--- src/rtl/sram_result_reader.sv ---
// Result SRAM read sequencer: walks addresses 0..NUM_WORDS-1 over the
// read_n/ry port and streams each word to the host on valid/ready.
module sram_result_reader #(
  parameter int ADDR_W    = 5,
  parameter int DATA_W    = 9,
  parameter int NUM_WORDS = 16,
  parameter int TIMEOUT   = 15
) (
  input  logic              clk,
  input  logic              rst,
  input  logic              start,
  output logic              read_n,
  output logic [ADDR_W-1:0] r_addr,
  input  logic              ry,
  input  logic [DATA_W-1:0] data_in,
  output logic              out_valid,
  input  logic              out_ready,
  output logic [DATA_W-1:0] out_data,
  output logic              out_last,
  output logic              busy,
  output logic              done,
  output logic              err
);

  localparam int CNT_W = $clog2(TIMEOUT + 1);

  localparam logic [ADDR_W-1:0] LAST_ADDR =
    ADDR_W'(NUM_WORDS - 1);

  localparam logic [CNT_W-1:0] TO_MAX =
    CNT_W'(TIMEOUT);

  typedef enum logic [2:0] {
    IDLE,
    REQ,
    WAIT,
    HOLD,
    DONE
  } state_t;

  state_t state_q;
  state_t state_d;

  logic [ADDR_W-1:0] addr_q;
  logic [ADDR_W-1:0] addr_d;
  logic [CNT_W-1:0]  cnt_q;
  logic [CNT_W-1:0]  cnt_d;
  logic [CNT_W-1:0]  cnt_inc;

  logic              read_n_d;
  logic [ADDR_W-1:0] r_addr_d;
  logic              out_valid_d;
  logic [DATA_W-1:0] out_data_d;
  logic              out_last_d;
  logic              busy_d;
  logic              done_d;
  logic              err_d;

  assign cnt_inc = cnt_q + 1'b1;

  always_comb begin
    state_d     = state_q;
    addr_d      = addr_q;
    cnt_d       = cnt_q;
    r_addr_d    = r_addr;
    out_valid_d = out_valid;
    out_data_d  = out_data;
    out_last_d  = out_last;
    err_d       = err;

    unique case (state_q)
      IDLE: begin
        if (start) begin
          state_d = REQ;
          addr_d  = '0;
          err_d   = 1'b0;
        end
      end

      REQ: begin
        state_d = WAIT;
        cnt_d   = '0;
      end

      WAIT: begin
        if (ry) begin
          state_d     = HOLD;
          out_data_d  = data_in;
          out_valid_d = 1'b1;
          out_last_d  = (addr_q == LAST_ADDR);
        end else if (cnt_inc == TO_MAX) begin
          state_d = DONE;
          err_d   = 1'b1;
        end else begin
          cnt_d = cnt_inc;
        end
      end

      HOLD: begin
        if (out_valid && out_ready) begin
          out_valid_d = 1'b0;
          out_last_d  = 1'b0;
          if (out_last) begin
            state_d = DONE;
          end else begin
            state_d = REQ;
            addr_d  = addr_q + 1'b1;
          end
        end
      end

      DONE: begin
        state_d = IDLE;
      end

      default: begin
        state_d = IDLE;
      end
    endcase

    // Strobe and address are registered from the next state
    read_n_d = (state_d != REQ);
    if (state_d == REQ) begin
      r_addr_d = addr_d;
    end
    busy_d = (state_d != IDLE);
    done_d = (state_d == DONE);
  end

  always_ff @(posedge clk or negedge rst) begin
    if (!rst) begin
      state_q   <= IDLE;
      addr_q    <= '0;
      cnt_q     <= '0;
      read_n    <= 1'b1;
      r_addr    <= '0;
      out_valid <= 1'b0;
      out_data  <= '0;
      out_last  <= 1'b0;
      busy      <= 1'b0;
      done      <= 1'b0;
      err       <= 1'b0;
    end else begin
      state_q   <= state_d;
      addr_q    <= addr_d;
      cnt_q     <= cnt_d;
      read_n    <= read_n_d;
      r_addr    <= r_addr_d;
      out_valid <= out_valid_d;
      out_data  <= out_data_d;
      out_last  <= out_last_d;
      busy      <= busy_d;
      done      <= done_d;
      err       <= err_d;
    end
  end

endmodule

--- config.mk ---
export PLATFORM = ihp-sg13g2
export DESIGN_NAME = sram_result_reader
export DESIGN_NICKNAME = d
export VERILOG_FILES = /design/src/rtl/sram_result_reader.sv
export SDC_FILE = /design/constraint.sdc
export NUM_CORES = 1
export LEC_CHECK = 0
export BUFFER_PORTS_ARGS = -buffer_cell sg13g2_buf_4
export CORE_MARGIN = 18
export CORE_UTILIZATION = 24
export DETAILED_ROUTE_END_ITERATION = 7
export SYNTH_ARGS = -nofsm -noshare
export SYNTH_HDL_FRONTEND = slang
export SYNTH_SLANG_ARGS = --single-unit
--- constraint.sdc ---
create_clock -name clk -period 1.5 [get_ports clk]
set_clock_uncertainty 0.2 [all_clocks]
set_input_delay 0.15 -clock clk [delete_from_list [all_inputs] [get_ports clk]]
set_output_delay 0.15 -clock clk [all_outputs]
set_load 0.02 [all_outputs]
# Word-level counts from Yosys, hierarchy flattened
# Cells that the tools add are included.
[totals]
ff_bits = 32
input_bits = 14
output_inout_bits = 20
elab_cells = 59
[op_classes]
n_addsub = 2
n_eq_ne = 14
mux = 22
reduce_logical = 10
[op_table]
columns = ["op", "n"]
rows = [
  ["3-bit two-way mux", 5],
  ["5-bit two-way mux", 3],
  ["2-bit != test (second input constant)", 6],
  ["3-bit case mux with 4 select lines", 1],
  ["5-bit case mux with 2 select lines", 1],
  ["4-bit two-way mux", 2],
  ["4-bit case mux with 2 select lines", 1],
  ["3-bit by 1-bit equality test with 1-bit output (second input constant)", 2],
  ["3-bit by 2-bit equality test with 1-bit output (second input constant)", 2],
  ["1-bit two-way mux", 6],
  ["1-bit case mux with 2 select lines", 3],
  ["3-bit AND reduction", 2],
  ["2-bit nonzero test", 3],
  ["5-bit by 1-bit adder with 5-bit output (second input constant)", 1],
  ["5-bit by 4-bit equality test with 1-bit output (second input constant)", 1],
  ["4-bit by 1-bit adder with 4-bit output (second input constant)", 1],
  ["4-bit equality test (second input constant)", 1],
  ["4-bit AND reduction", 1],
  ["3-bit equality test (second input constant)", 1],
  ["3-bit logical NOT", 1],
  ["3-bit by 1-bit != test with 1-bit output (second input constant)", 1],
  ["3-bit nonzero test", 1],
  ["2-bit AND reduction", 1],
  ["1-bit logical AND", 1],
]

# Depth between registers and ports, before layout
# Gate-level depths: netlist of run 1.
[logic_depth]
depth_word = 6
depth_mapped = 6
depth_no_buf = 4

# Least setup slack after synthesis of run 1
# Ideal clock, no wire load.
[synth_timing]
kind = "reg2reg"
from = "register state_q[0]"
to = "register r_addr[1]"
setup_ns = 0.122
arrival_time_ns = 0.957
path_slack_ns = 0.221
stages_incl_launch_ff = 7
path_buffers = 2
path_cell_list = "dfrbpq_1 -> buf_16 -> nor2b_2 -> nand3_1 -> a221oi_1 -> buf_4 -> mux2_1"
[synth_between]
elab_chain_len = 4
[synth_rtl]
columns = ["item", "line_no", "source"]
rows = [
  ["start, declared", "41", "state_t state_q;"],
  ["start signal, assigned", "144", "state_q <= state_d;"],
  ["3-bit two-way mux", "91", "end else if (cnt_inc == TO_MAX) begin"],
  ["3-bit two-way mux", "86", "if (ry) begin"],
  ["3-bit case mux with 4 select lines", "71", "unique case (state_q)"],
  ["3-bit by 1-bit equality test with 1-bit output", "123", "if (state_d == REQ) begin"],
  ["end signal, assigned", "148", "r_addr <= r_addr_d;"],
  ["end, declared", "13", "output logic [ADDR_W-1:0] r_addr,"],
]
# Parallel ways exist; a longest one is shown, timed or not.
# A chain may end at the register's enable or synchronous reset.

# Final worst setup path of run 1
[layout_timing]
from = "register state_q[0]"
to = "register r_addr[2]"
[layout_lines]
columns = ["item", "line_no", "source"]
rows = [
  ["3-bit by 2-bit equality test with 1-bit output / 3-bit logical NOT (equally long branches)", "71", ""],
  ["5-bit case mux with 2 select lines (*)", "71", ""],
  ["named net addr_d[2]", "45", "logic [ADDR_W-1:0] addr_d;"],
]
# Mark *: on every way through the listed nets, which the timed path passes. The rest lies on a longest branch.

==> impl_summary.log, run 1 <==
[metrics] total CTS buffers: 9
[metrics] number of violations reported at the end of detailed-routing iteration 0: 51
[metrics] Worst setup SP type: register
[metrics] wire length of the first global-routing pass: between 7 and 8 mm
[metrics] minimum hold slack: around 48 ps
[metrics] post-synthesis cell count: approximately 130
[metrics] internal power contribution: around 2.2 mW
[metrics] switching power: between 0.7 and 0.8 mW
[metrics] Layout Cells excl Fill: between 150 and 200
[metrics] shortest period the worst path allows: 1370 ps
[metrics] end-of-flow core utilization: between 30% and 40%
[metrics] TritonCTS clock tree: built
[metrics] placed cell count: 171
[metrics] final non-filler cell area: between 3000 and 4000 um2
[metrics] share of the clock period used by the worst path after layout: about nine tenths
[metrics] power density over cell area: between 800 and 900 nW/um2
[metrics] fraction of layout cells with a size suffix above 1: 25.5%
[metrics] Avg Synthesized Cell Area: 20.3 um2
[metrics] path class of the lowest-slack min-delay path: input port to register
[metrics] deepest clock path buffer count: 2
[metrics] Fmax achieved: 729 MHz
[metrics] final sum of negative setup slack: 0 ps
[metrics] Final Power: about 2.9 mW
[metrics] remaining design rule violation count: 0
[metrics] Core ar.: ~11000 um2
[metrics] total wire length: roughly 4.7 mm
[metrics] effective utilization at floorplan: between 20% and 30%
[metrics] post-detail-place hpwl: 3.71 mm
[metrics] DIE AREA: around 20000 um2
[metrics] later-pin clock latency in the skew report: 220 ps
[metrics] total number of vias: between 1000 and 1500
[metrics] largest net degree at the start of global routing: 9
[metrics] number of buffers added for setup after CTS: 0
[metrics] status: finished clean
[metrics] final antenna-violating net count: 0
[metrics] slew at the pin closest to its max-slew limit: 230 ps
[metrics] antenna violations before repair: 0
[metrics] register-to-register setup slack: 130 ps
[metrics] total number of H-tree levels: 3
[metrics] part of the power in combinational logic: 31.0%
[metrics] buffers added on ports: 33
[metrics] switching part of the total: between 20% and 30%
[metrics] final-report setup violation count: 0
[metrics] TritonCTS sink count: 31
[metrics] Post-Synthesis Net Count: 145
[metrics] vias in the first global route: about 1200
[metrics] tap cell instance count: 0
[metrics] Synth Cell Area: ~2700 um2
[metrics] Peak VDD IR: just under 7 mV
[metrics] first drt pass iteration count: 4
[metrics] clock tree root buffer cell: buf_4
[metrics] Rel. slew slack: a little over 90%
[metrics] area growth from synthesis to final layout: 29.2%
[metrics] Netlist cell types: 28
[metrics] pins over their slew limit: 0
[metrics] RSZ-0062 raised after global routing: false
[metrics] Yosys warnings: 1
[metrics] flip-flop and latch count after synthesis: 31
[metrics] arrival time at the worst endpoint: roughly 1300 ps
[metrics] class of the most critical setup path: register to register
[metrics] Hold Crit Depth: 4
[metrics] clock network power share: roughly 14%
[metrics] post-route worst setup slack: roughly 130 ps
[metrics] post-synthesis sequential area ratio: a little under three fifths
[metrics] largest fanout on the critical path: 6
[metrics] post-placement cell area: 3130 um2
[metrics] post-detailed-route via-to-cell ratio: 5.71
[metrics] die width: approximately 140 um
[metrics] routability-driven placement congestion ratio: about 0.47
[metrics] Post-Place Setup Slack: a little over 80 ps
[metrics] number of max-fanout violations in the final report: 0
[metrics] row cnt: 27
[metrics] mean routed wirelength per cell: 24.7 um
[metrics] final hold vios: 0
[metrics] final antenna diode count: 0
[metrics] Leakage Power: roughly 470 nW
[metrics] Clock transition at path regs: roughly 40 ps
[metrics] power share of the sequential group: a little under three fifths
[metrics] worst-case reg-to-reg path depth: 5
[metrics] leftover overflow at the end of global routing: 0
[metrics] number of top-level pins: 34
[metrics] # Max-Cap Violations: 0
[metrics] CP Capture Type: register
[metrics] DIE HEIGHT: 141 um
[metrics] number of nets at the end of the flow: 207
[metrics] worst endpoint required time: 1400 ps
[metrics] GRT Overall Usage: approximately 3.6%
## cells by family after synthesis
logic type	after synthesis	share of synthesized area (%)
AOI/OAI and AO/OA	18	6.67
xor gates and xnor gates	1	0.545
buffers and inverters	16	6.13
DFF	31	57.0
muxes	19	12.9
and+or+nand+nor	46	16.7
## worst paths after layout
check / start / to
max in group asynchronous: rst / cnt_q[0]
setup reg to reg: state_q[0] / r_addr[2]
setup / recovery: state_q[0] / r_addr[2]
min in group asynchronous: rst / r_addr[2]
hold reg to reg: r_addr[0] / r_addr[0]
hold / removal: out_ready / done
## timing repair
action,CTS,global route
endpoints found under the setup margin,0,4
hold buffers,11,0
gates resized for setup,0,1
endpoints found under the hold margin,14,0
## per-layer routing
layer	GRT usage (%)	vias to the layer above	wire, um
Metal5	0	-	0
Metal4	0	0	80
Metal3	6.44	15	2350
Metal2	8.14	479	2310
Metal1	-	602	-
## power groups by stage
stage               registers, mW  clock network (mW)  logic [mW]
finish                       1.63               0.407       0.912
global route                 1.66               0.458        1.00
global placement             1.64                   0       0.899
CTS                          1.63               0.419       0.928
detailed placement           1.64                   0       0.904
floorplan                    1.71                   0       0.537
## cell usage after synthesis
| master | number | area share, % |
|---|---|---|
| a22oi_1 | 1 | 0.41 |
| dfrbpq_1 | 31 | 57 |
| buf_8 | 1 | 0.88 |
| inv_1 | 12 | 2.5 |
| nand2_1 | 7 | 1.9 |
| mux2_1 | 19 | 13 |
| nor2b_2 | 2 | 0.95 |
| and2_1 | 3 | 1.0 |
| a21oi_1 | 8 | 2.7 |
| nand4_1 | 2 | 0.82 |
| nor4_2 | 1 | 0.82 |
| nand2b_1 | 6 | 2.0 |
| nand3_1 | 8 | 2.7 |
| nor4_1 | 4 | 1.6 |
| nor2_2 | 1 | 0.41 |
| or3_2 | 1 | 0.54 |
| nand2b_2 | 1 | 0.54 |
| xnor2_1 | 1 | 0.54 |
| buf_16 | 1 | 1.7 |
| or3_1 | 2 | 0.95 |
| nor3_1 | 1 | 0.34 |
| o21ai_1 | 6 | 2.0 |
| or2_1 | 1 | 0.34 |
| buf_4 | 2 | 1.1 |
| nor2_1 | 5 | 1.4 |
| nor2b_1 | 1 | 0.34 |
| a221oi_1 | 1 | 0.54 |
| a21o_1 | 2 | 0.95 |
## final cells by class
class                   instances  area, um2
inverters                      12       65.3
fillers                       713       7280
multi-input cells              84        983
flip-flops and latches         31       1520
clock buffers                   9        131
repair buffers                 55        740
clock inverters                 1       5.44
## registers in the layout (all words and copies together), names as in the netlist
| signal | cells |
|---|---|
| out_data | 9 |
| addr_q | 5 |
| r_addr | 5 |
| cnt_q | 4 |
| state_q | 2 |
| busy | 1 |
| done | 1 |
| err | 1 |
| out_last | 1 |
| out_valid | 1 |
| read_n | 1 |
## critical path: stages (launching register included)
cell and delay, ps:
dfrbpq_1 240, buf_1 140, nand2b_1 150, nor4_1 190
mux2_1 210, mux2_1 120
## cells in the final DEF, fill, tap and decap left out, types with 3 or more instances in the layout
| cell | count |
|---|---|
| dlygate4sd3_1 | 11 |
| inv_1 | 13 |
| buf_4 | 42 |
| nand2_1 | 7 |
| buf_1 | 10 |
| o21ai_1 | 6 |
| nor4_1 | 4 |
| nand3_1 | 8 |
| nand2b_1 | 6 |
| mux2_1 | 19 |
| a21oi_1 | 8 |
| nor2_1 | 5 |
| and2_1 | 3 |
| dfrbpq_1 | 31 |
(Power assumes the default switching activity.)
==> inputs of run 2 (changes only) <==
- ABC_AREA: not set -> 1
==> impl_summary.log, run 2 <==
[metrics] post-detailed-route via-to-cell ratio: 5.27 (-7.7%)
[metrics] vias in the first global route: 1280 (+4.3%)
[metrics] mean routed wirelength per cell: 21.8 um (-12%)
[metrics] Largest register FFs: 9 (unchanged)
[metrics] slew at the pin closest to its max-slew limit: 231 ps (+1.36 ps)
[metrics] share of Yosys cell area claimed by the top area cell type: 57.9% (+0.91 points)
[metrics] DIE AREA: 19800 um2 (-1.2%)
[metrics] main combinational cell family by area after synthesis: simple AND/OR/NAND/NOR gates
[metrics] leading cell types in the layout, fill and taps excluded: buf_4 (42), nand2_1 (39), dfrbpq_1 (31)
[metrics] die width: 141 um (-0.59%)
[metrics] share of the clock period used by the worst path after layout: 84.9% (-6.5 points)
[metrics] buffers added on ports: 33 (unchanged)
[metrics] critical hold path startpoint: out_ready
[metrics] source of the critical timing path: ry
[metrics] arrival time at the worst endpoint: 1170 ps (-100 ps)
[metrics] number of gates given a new drive strength after cts: 0 (unchanged)
[metrics] Rel. slew slack: 90.8% (about the same)
[metrics] RSZ-0062 raised after global routing: false
[metrics] flip-flop and latch count after synthesis: 31 (unchanged)
[metrics] placed cell count: 197 (+15%)
[metrics] total number of vias: 1149 (+4.8%)
[metrics] # Max-Cap Violations: 0 (unchanged)
[metrics] final antenna-violating net count: 0 (unchanged)
[metrics] fraction of the mapped netlist area in simple logic gates: 25.3% (+8.6 points)
[metrics] CP Capture Type: register
[metrics] dominant register cell in the synthesized netlist: dfrbpq_1
[metrics] routability-driven placement congestion ratio: 0.493 (+5.1%)
[metrics] post-synthesis cell count: 157 (+20%)
[metrics] final hold vios: 0 (unchanged)
[metrics] dominant cell type by area after synthesis: dfrbpq_1
[metrics] Clock transition at path regs: 40 ps (about the same)
[metrics] complex-gate fraction of the synthesized area: 4.63% (-2.0 points)
[metrics] Yosys warnings: 1 (unchanged)
[metrics] status: finished clean
[metrics] largest registers in the final layout: out_data x9, addr_q x5, r_addr x5
[metrics] final sum of negative setup slack: 0 ps (unchanged)
[metrics] area occupied by multi-input gates: 963 um2 (-2.0%)
[metrics] total number of H-tree levels: 3 (unchanged)
[metrics] wire length of the first global-routing pass: 7.73 mm (-0.37%)
[metrics] leftover overflow at the end of global routing: 0 (unchanged)
[metrics] Synth Cell Area: 2620 um2 (-1.6%)
[metrics] power density over cell area: 892 nW/um2 (+4.2%)
[metrics] DIE HEIGHT: 141 um (-0.59%)
[metrics] row cnt: 27 (unchanged)
[metrics] largest net degree at the start of global routing: 9 (unchanged)
[metrics] shortest period the worst path allows: 1270 ps (-97.1 ps)
[metrics] pins over their slew limit: 0 (unchanged)
[metrics] Peak VDD IR: 12.4 mV (+83%)
[metrics] class of the most critical setup path: input port to register
[metrics] most common cell after layout, fill and taps aside: buf_4
[metrics] post-placement cell area: 3150 um2 (+0.64%)
[metrics] final-report setup violation count: 0 (unchanged)
[metrics] area growth from synthesis to final layout: 32.0%
[metrics] startpoint of the worst register-to-register path: state_q[1]
[metrics] Avg Synthesized Cell Area: 16.7 um2 (-18%)
[metrics] Fmax achieved: 785 MHz (+7.6%)
[metrics] worst endpoint required time: 1400 ps (about the same)
[metrics] first drt pass iteration count: 4 (unchanged)
[metrics] final non-filler cell area: 3460 um2 (+0.53%)
[metrics] GRT Overall Usage: 3.62% (+0.011 points)
[metrics] total wire length: 4.76 mm (+0.34%)
[metrics] number of max-fanout violations in the final report: 0 (unchanged)
[metrics] final antenna diode count: 0 (unchanged)
[metrics] Layout Cells excl Fill: 218 (+14%)
[metrics] fraction of layout cells with a size suffix above 1: 24.8% (-0.75 points)
[metrics] antenna violations before repair: 0 (unchanged)
[metrics] deepest clock path buffer count: 2 (unchanged)
[metrics] Leakage Power: 465 nW (-1.8%)
[metrics] main area contributors after synthesis: dfrbpq_1 (58%), nand2_1 (11%), mux2_1 (6.2%)
[metrics] largest fanout on the critical path: 5 (-1)
[metrics] area share of xor/xnor cells in the synthesized design: 0.553% (+0.0087 points)
[metrics] effective utilization at floorplan: 24.7% (-0.16 points)
[metrics] Post-Synthesis Net Count: 171 (+18%)
[metrics] largest register by flop count: out_data
[metrics] number of top-level pins: 34 (unchanged)
[metrics] synth cell count leaders: nand2_1 (39), dfrbpq_1 (31), inv_1 (18)
[metrics] minimum hold slack: 38.8 ps (-9.43 ps)
[metrics] remaining design rule violation count: 0 (unchanged)
[metrics] Worst setup SP type: input port
[metrics] later-pin clock latency in the skew report: 220 ps (about the same)
[metrics] number of violations reported at the end of detailed-routing iteration 0: 44 (-14%)
[metrics] clock tree root buffer cell: buf_4
[metrics] fillcell total: 720 (+0.98%)
[metrics] Register Area: 1520 um2 (unchanged)
[metrics] path class of the lowest-slack min-delay path: input port to register
[metrics] TritonCTS clock tree: built
[metrics] post-synthesis sequential area ratio: 57.9% (+0.91 points)
[metrics] TritonCTS sink count: 31 (unchanged)
[metrics] post-detail-place hpwl: 3.77 mm (+1.4%)
[metrics] total CTS buffers: 9 (unchanged)
[metrics] number of nets at the end of the flow: 233 (+13%)
[metrics] tap cell instance count: 0 (unchanged)
[metrics] multiplexer fraction of the synthesized cell area: 6.22% (-6.7 points)
[metrics] Core ar.: 10600 um2 (-0.91%)
[metrics] Netlist cell types: 20 (-29%)
[metrics] most frequently used cell type in the post-synthesis netlist: nand2_1
## run 2: where the power goes
part           switching [mW]  internal [mW]
Sequential              0.137           1.56
Clock                   0.187          0.221
Combinational           0.514          0.472
## run 2: layer usage
layer,vias to the layer above,track usage (%),wire length (um)
Metal4,0,0,33
Metal5,-,0,0
Metal1,652,-,-
Metal2,489,8.74,2620
Metal3,8,6.03,2100
## run 2: final timing paths
| path | slack, ps | end | cells past startpoint |
|---|---|---|---|
| worst min-delay path | 40 | addr_q[0] | 5 |
| worst max register to register | 240 | out_data[0] | 5 |
| worst min register to register | 100 | r_addr[4] | 2 |
| min in group asynchronous | 310 | state_q[0] | 2 |
| max in group asynchronous | 500 | cnt_q[3] | 3 |
| worst max-delay path | 230 | r_addr[1] | 8 |
## run 2: worst max-delay path, cell delays in order
cell	delay [ps]
dlygate4sd3_1	360
buf_4	100
inv_1	60
nor2_1	160
nor2_1	110
nor2_2	130
nand2_1	80
nand2_1	40
## run 2: cell type report
class | instances | share of cell area [%]
sequential | 31 | 43.9
inverter | 22 | 3.67
clock inverter | 1 | 0.157
multi-input combinational | 103 | 27.8
timing repair buffer | 52 | 20.7
clock buffer | 9 | 3.77
## run 2: cells by family (layout without fill, tap and decap cells)
group	count (synthesis)	count (layout)
DFF	31	31
AOI/OAI and AO/OA	13	13
muxes	9	9
and+or+nand+nor	80	80
xor gates and xnor gates	1	1
buffers and inverters	23	84
## run 2: through the flow
stage,util [%],power (mW),setup WS [ps]
after floorplan,-,2.26,369
after global placement,29.6,2.67,288
after detailed placement,29.6,2.68,254
after CTS,32.6,3.12,214
after global routing,32.6,3.27,124
final,32.6,3.09,226
## run 2: what timing repair did
| action | in CTS | in global routing |
|---|---|---|
| setup buffers | 0 | 0 |
| endpoints found under the hold margin | 14 | 0 |
| hold buffers | 11 | 0 |
==> inputs of run 3 (changes only) <==
- clock period: 1.5 -> 1 ns (I/O delays scaled with it)
==> impl_summary.log, run 3 (synthesis results as in run 2) <==
[metrics] delay-heaviest family, CP: simple AND/OR/NAND/NOR gates
[metrics] remaining design rule violation count: 0 (unchanged)
[metrics] WHS Endpoint: addr_q[4]
[metrics] number of max-fanout violations in the final report: 0 (unchanged)
[metrics] failing checks: negative setup slack
[metrics] register-to-register setup slack: -160 ps (-400 ps)
[metrics] leading cell types in the layout, fill and taps excluded: buf_4 (43), buf_1 (43), nand2_1 (25), dfrbpq_1 (25), nand2_2 (18)
[metrics] Fmax achieved: roughly 860 MHz
[metrics] GRT Overall Usage: 4.15% (+0.53 points)
[metrics] fraction of layout cells with a size suffix above 1: 38.7% (+14 points)
[metrics] Core ar.: 10600 um2 (unchanged)
[metrics] RSZ-0062 raised after global routing: true
[metrics] slew at the pin closest to its max-slew limit: 153 ps (-77.8 ps)
[metrics] path class of the lowest-slack min-delay path: input port to register
[metrics] deepest clock path buffer count: 2 (unchanged)
[metrics] largest register by flop count: out_data
[metrics] buffers added on ports: 33 (unchanged)
[metrics] class of the most critical setup path: register to register
[metrics] final sum of negative setup slack: -3160 ps (-3160 ps)
[metrics] Final Power: 5.18 mW (+68%)
[metrics] number of top-level pins: 34 (unchanged)
[metrics] wire length of the first global-routing pass: 8.93 mm (+15%)
[metrics] routability-driven placement congestion ratio: 0.483 (-2.0%)
[metrics] Routed Metal2 length: 3.22 mm (+23%)
[metrics] worst path cell trace: inv_4 -> nand2_2 -> nor2_2 -> buf_1 -> nand3_1 -> nand2_1 -> nand2_2 -> nand2_1 -> nand2_1
[metrics] later-pin clock latency in the skew report: 220 ps (about the same)
[metrics] worst path bufs/invs: 2 (-1)
[metrics] Worst setup SP type: register
[metrics] DIE AREA: 19800 um2 (unchanged)
[metrics] CP Capture Type: register
[metrics] worst-case reg-to-reg path depth: 9 (+4)
[metrics] post-detail-place hpwl: 4.07 mm (+7.9%)
[metrics] post-route worst setup slack: -158 ps (-384 ps)
[metrics] tap cell instance count: 0 (unchanged)
[metrics] final antenna-violating net count: 0 (unchanged)
[metrics] vias in the first global route: 1456 (+14%)
[metrics] longest individual stage delay on the worst path: 210 ps (-150 ps)
[metrics] final-report setup violation count: 29 (+29)
[metrics] DR WL Metal3: 2.21 mm (+5.1%)
[metrics] number of violations reported at the end of detailed-routing iteration 0: 109 (+150%)
[metrics] total number of vias: 1325 (+15%)
[metrics] first drt pass iteration count: 4 (unchanged)
[metrics] total CTS buffers: 9 (unchanged)
[metrics] shortest period the worst path allows: approximately 1200 ps
[metrics] TritonCTS clock tree: built
[metrics] DIE HEIGHT: 141 um (unchanged)
[metrics] total number of H-tree levels: 3 (unchanged)
[metrics] post-detailed-route via-to-cell ratio: 4.93 (-6.5%)
[metrics] leftover overflow at the end of global routing: 0 (unchanged)
[metrics] Peak VDD IR: 10.2 mV (-18%)
[metrics] largest fanout on the critical path: 7 (+2)
[metrics] # Max-Cap Violations: 0 (unchanged)
[metrics] critical hold path startpoint: out_ready
[metrics] row cnt: 27 (unchanged)
[metrics] cell with the largest stage delay on the worst path: dfrbpq_2
[metrics] worst endpoint required time: 910 ps (-490 ps)
[metrics] Clock transition at path regs: 40 ps (about the same)
[metrics] Layout Cells excl Fill: 269 (+23%)
[metrics] arrival time at the worst endpoint: 1070 ps (-100 ps)
[metrics] final hold vios: 0 (unchanged)
[metrics] area growth from synthesis to final layout: 52.6%
[metrics] end-of-flow core utilization: 37.7% (+5.1 points)
[metrics] clock tree root buffer cell: buf_4
[metrics] total wire length: 5.52 mm (+16%)
[metrics] startpoint of the worst register-to-register path: done
[metrics] mean routed wirelength per cell: 20.5 um (-6.0%)
[metrics] Leakage Power: 437 nW (-6.2%)
[metrics] die width: 141 um (unchanged)
[metrics] antenna violations before repair: 0 (unchanged)
[metrics] placed cell count: 232 (+18%)
[metrics] share of the clock period used by the worst path after layout: 116%
[metrics] TritonCTS sink count: 31 (unchanged)
[metrics] Rel. slew slack: 93.9% (+3.1 points)
[metrics] status: finished, violations left
[metrics] pins over their slew limit: 0 (unchanged)
[metrics] cell type with the highest occurrence count on the critical path: nand2_1
[metrics] Largest register FFs: 9 (unchanged)
[metrics] effective utilization at floorplan: 24.7% (unchanged)
[metrics] Metal4 wire length: 93 um (+180%)
[metrics] capture point of the worst reg-to-reg path: r_addr[3]
[metrics] Hold Crit Depth: 5 (unchanged)
[metrics] minimum hold slack: 13.0 ps (-25.8 ps)
[metrics] largest registers in the final layout: out_data x9, addr_q x5, r_addr x5
[metrics] power density over cell area: 1300 nW/um2 (+45%)
[metrics] largest net degree at the start of global routing: 9 (unchanged)
[metrics] number of nets at the end of the flow: 278 (+19%)
[metrics] final antenna diode count: 0 (unchanged)
## run 3: cell types whose count changed in the layout (fill, tap and decap cells not counted), sizes merged
cell  previous run  this run
buf             50       101
## run 3: cell type report
type,instances,area (um2)
Timing Repair Buffer,97,1090
Clock buffer,15,174
Fill cell,700,6630
Multi-Input combinational cell,103,1070
Clock inverter,1,5.44
Sequential cell,31,1530
Inverter,22,136
## run 3: per-stage QoR
stage	area (um2)	setup slack, ps
floorplan	2640	-72.3
global placement	3430	-147
detailed placement	3430	-189
CTS	3970	-146
global route	4000	-237
finish	4000	-158
## run 3: layer usage
layer   global-route usage (%)  up-vias  part of all wire [%]
Metal1                       -      745                     -
Metal4                       0        0                   1.7
Metal5                       0        -                     0
Metal2                    11.1      566                    58
Metal3                    6.12       14                    40
## run 3: worst reg2reg max path: stages, from the launching register on
cell and delay, ps:
dfrbpq_2 210, inv_4 40, nand2_2 40, nor2_2 140, buf_1 110, nand3_1 110
nand2_1 70, nand2_2 50, nand2_1 40, nand2_1 40
## run 3: power breakdown
| part | total, mW | internal (mW) | switching [mW] |
|---|---|---|---|
| sequential | 2.53 | 2.35 | 0.182 |
| combinational | 1.95 | 0.979 | 0.975 |
| clock | 0.701 | 0.398 | 0.302 |
## run 3: worst max path at each step
stage / from / end / slack (ps) / cells past startpoint
5_1_grt: done / r_addr[2] / -240 / 9
6_report: done / r_addr[3] / -160 / 9
4_1_cts: state_q[1] / r_addr[1] / -150 / 8
3_3_place_gp: state_q[1] / r_addr[4] / -150 / 7
2_1_floorplan: state_q[1] / cnt_q[2] / -70 / 6
3_5_place_dp: state_q[1] / r_addr[4] / -190 / 7
## run 3: repair_timing
action / 4_1_cts / 5_1_grt
hold buffers: 11 / 0
hold endpoints to repair: 18 / 0
gates resized for setup: 27 / 15
cloned: 0 / 0
endpoints found under the setup margin: 30 / 31
pin swaps: 14 / 10
setup buffers: 11 / 5
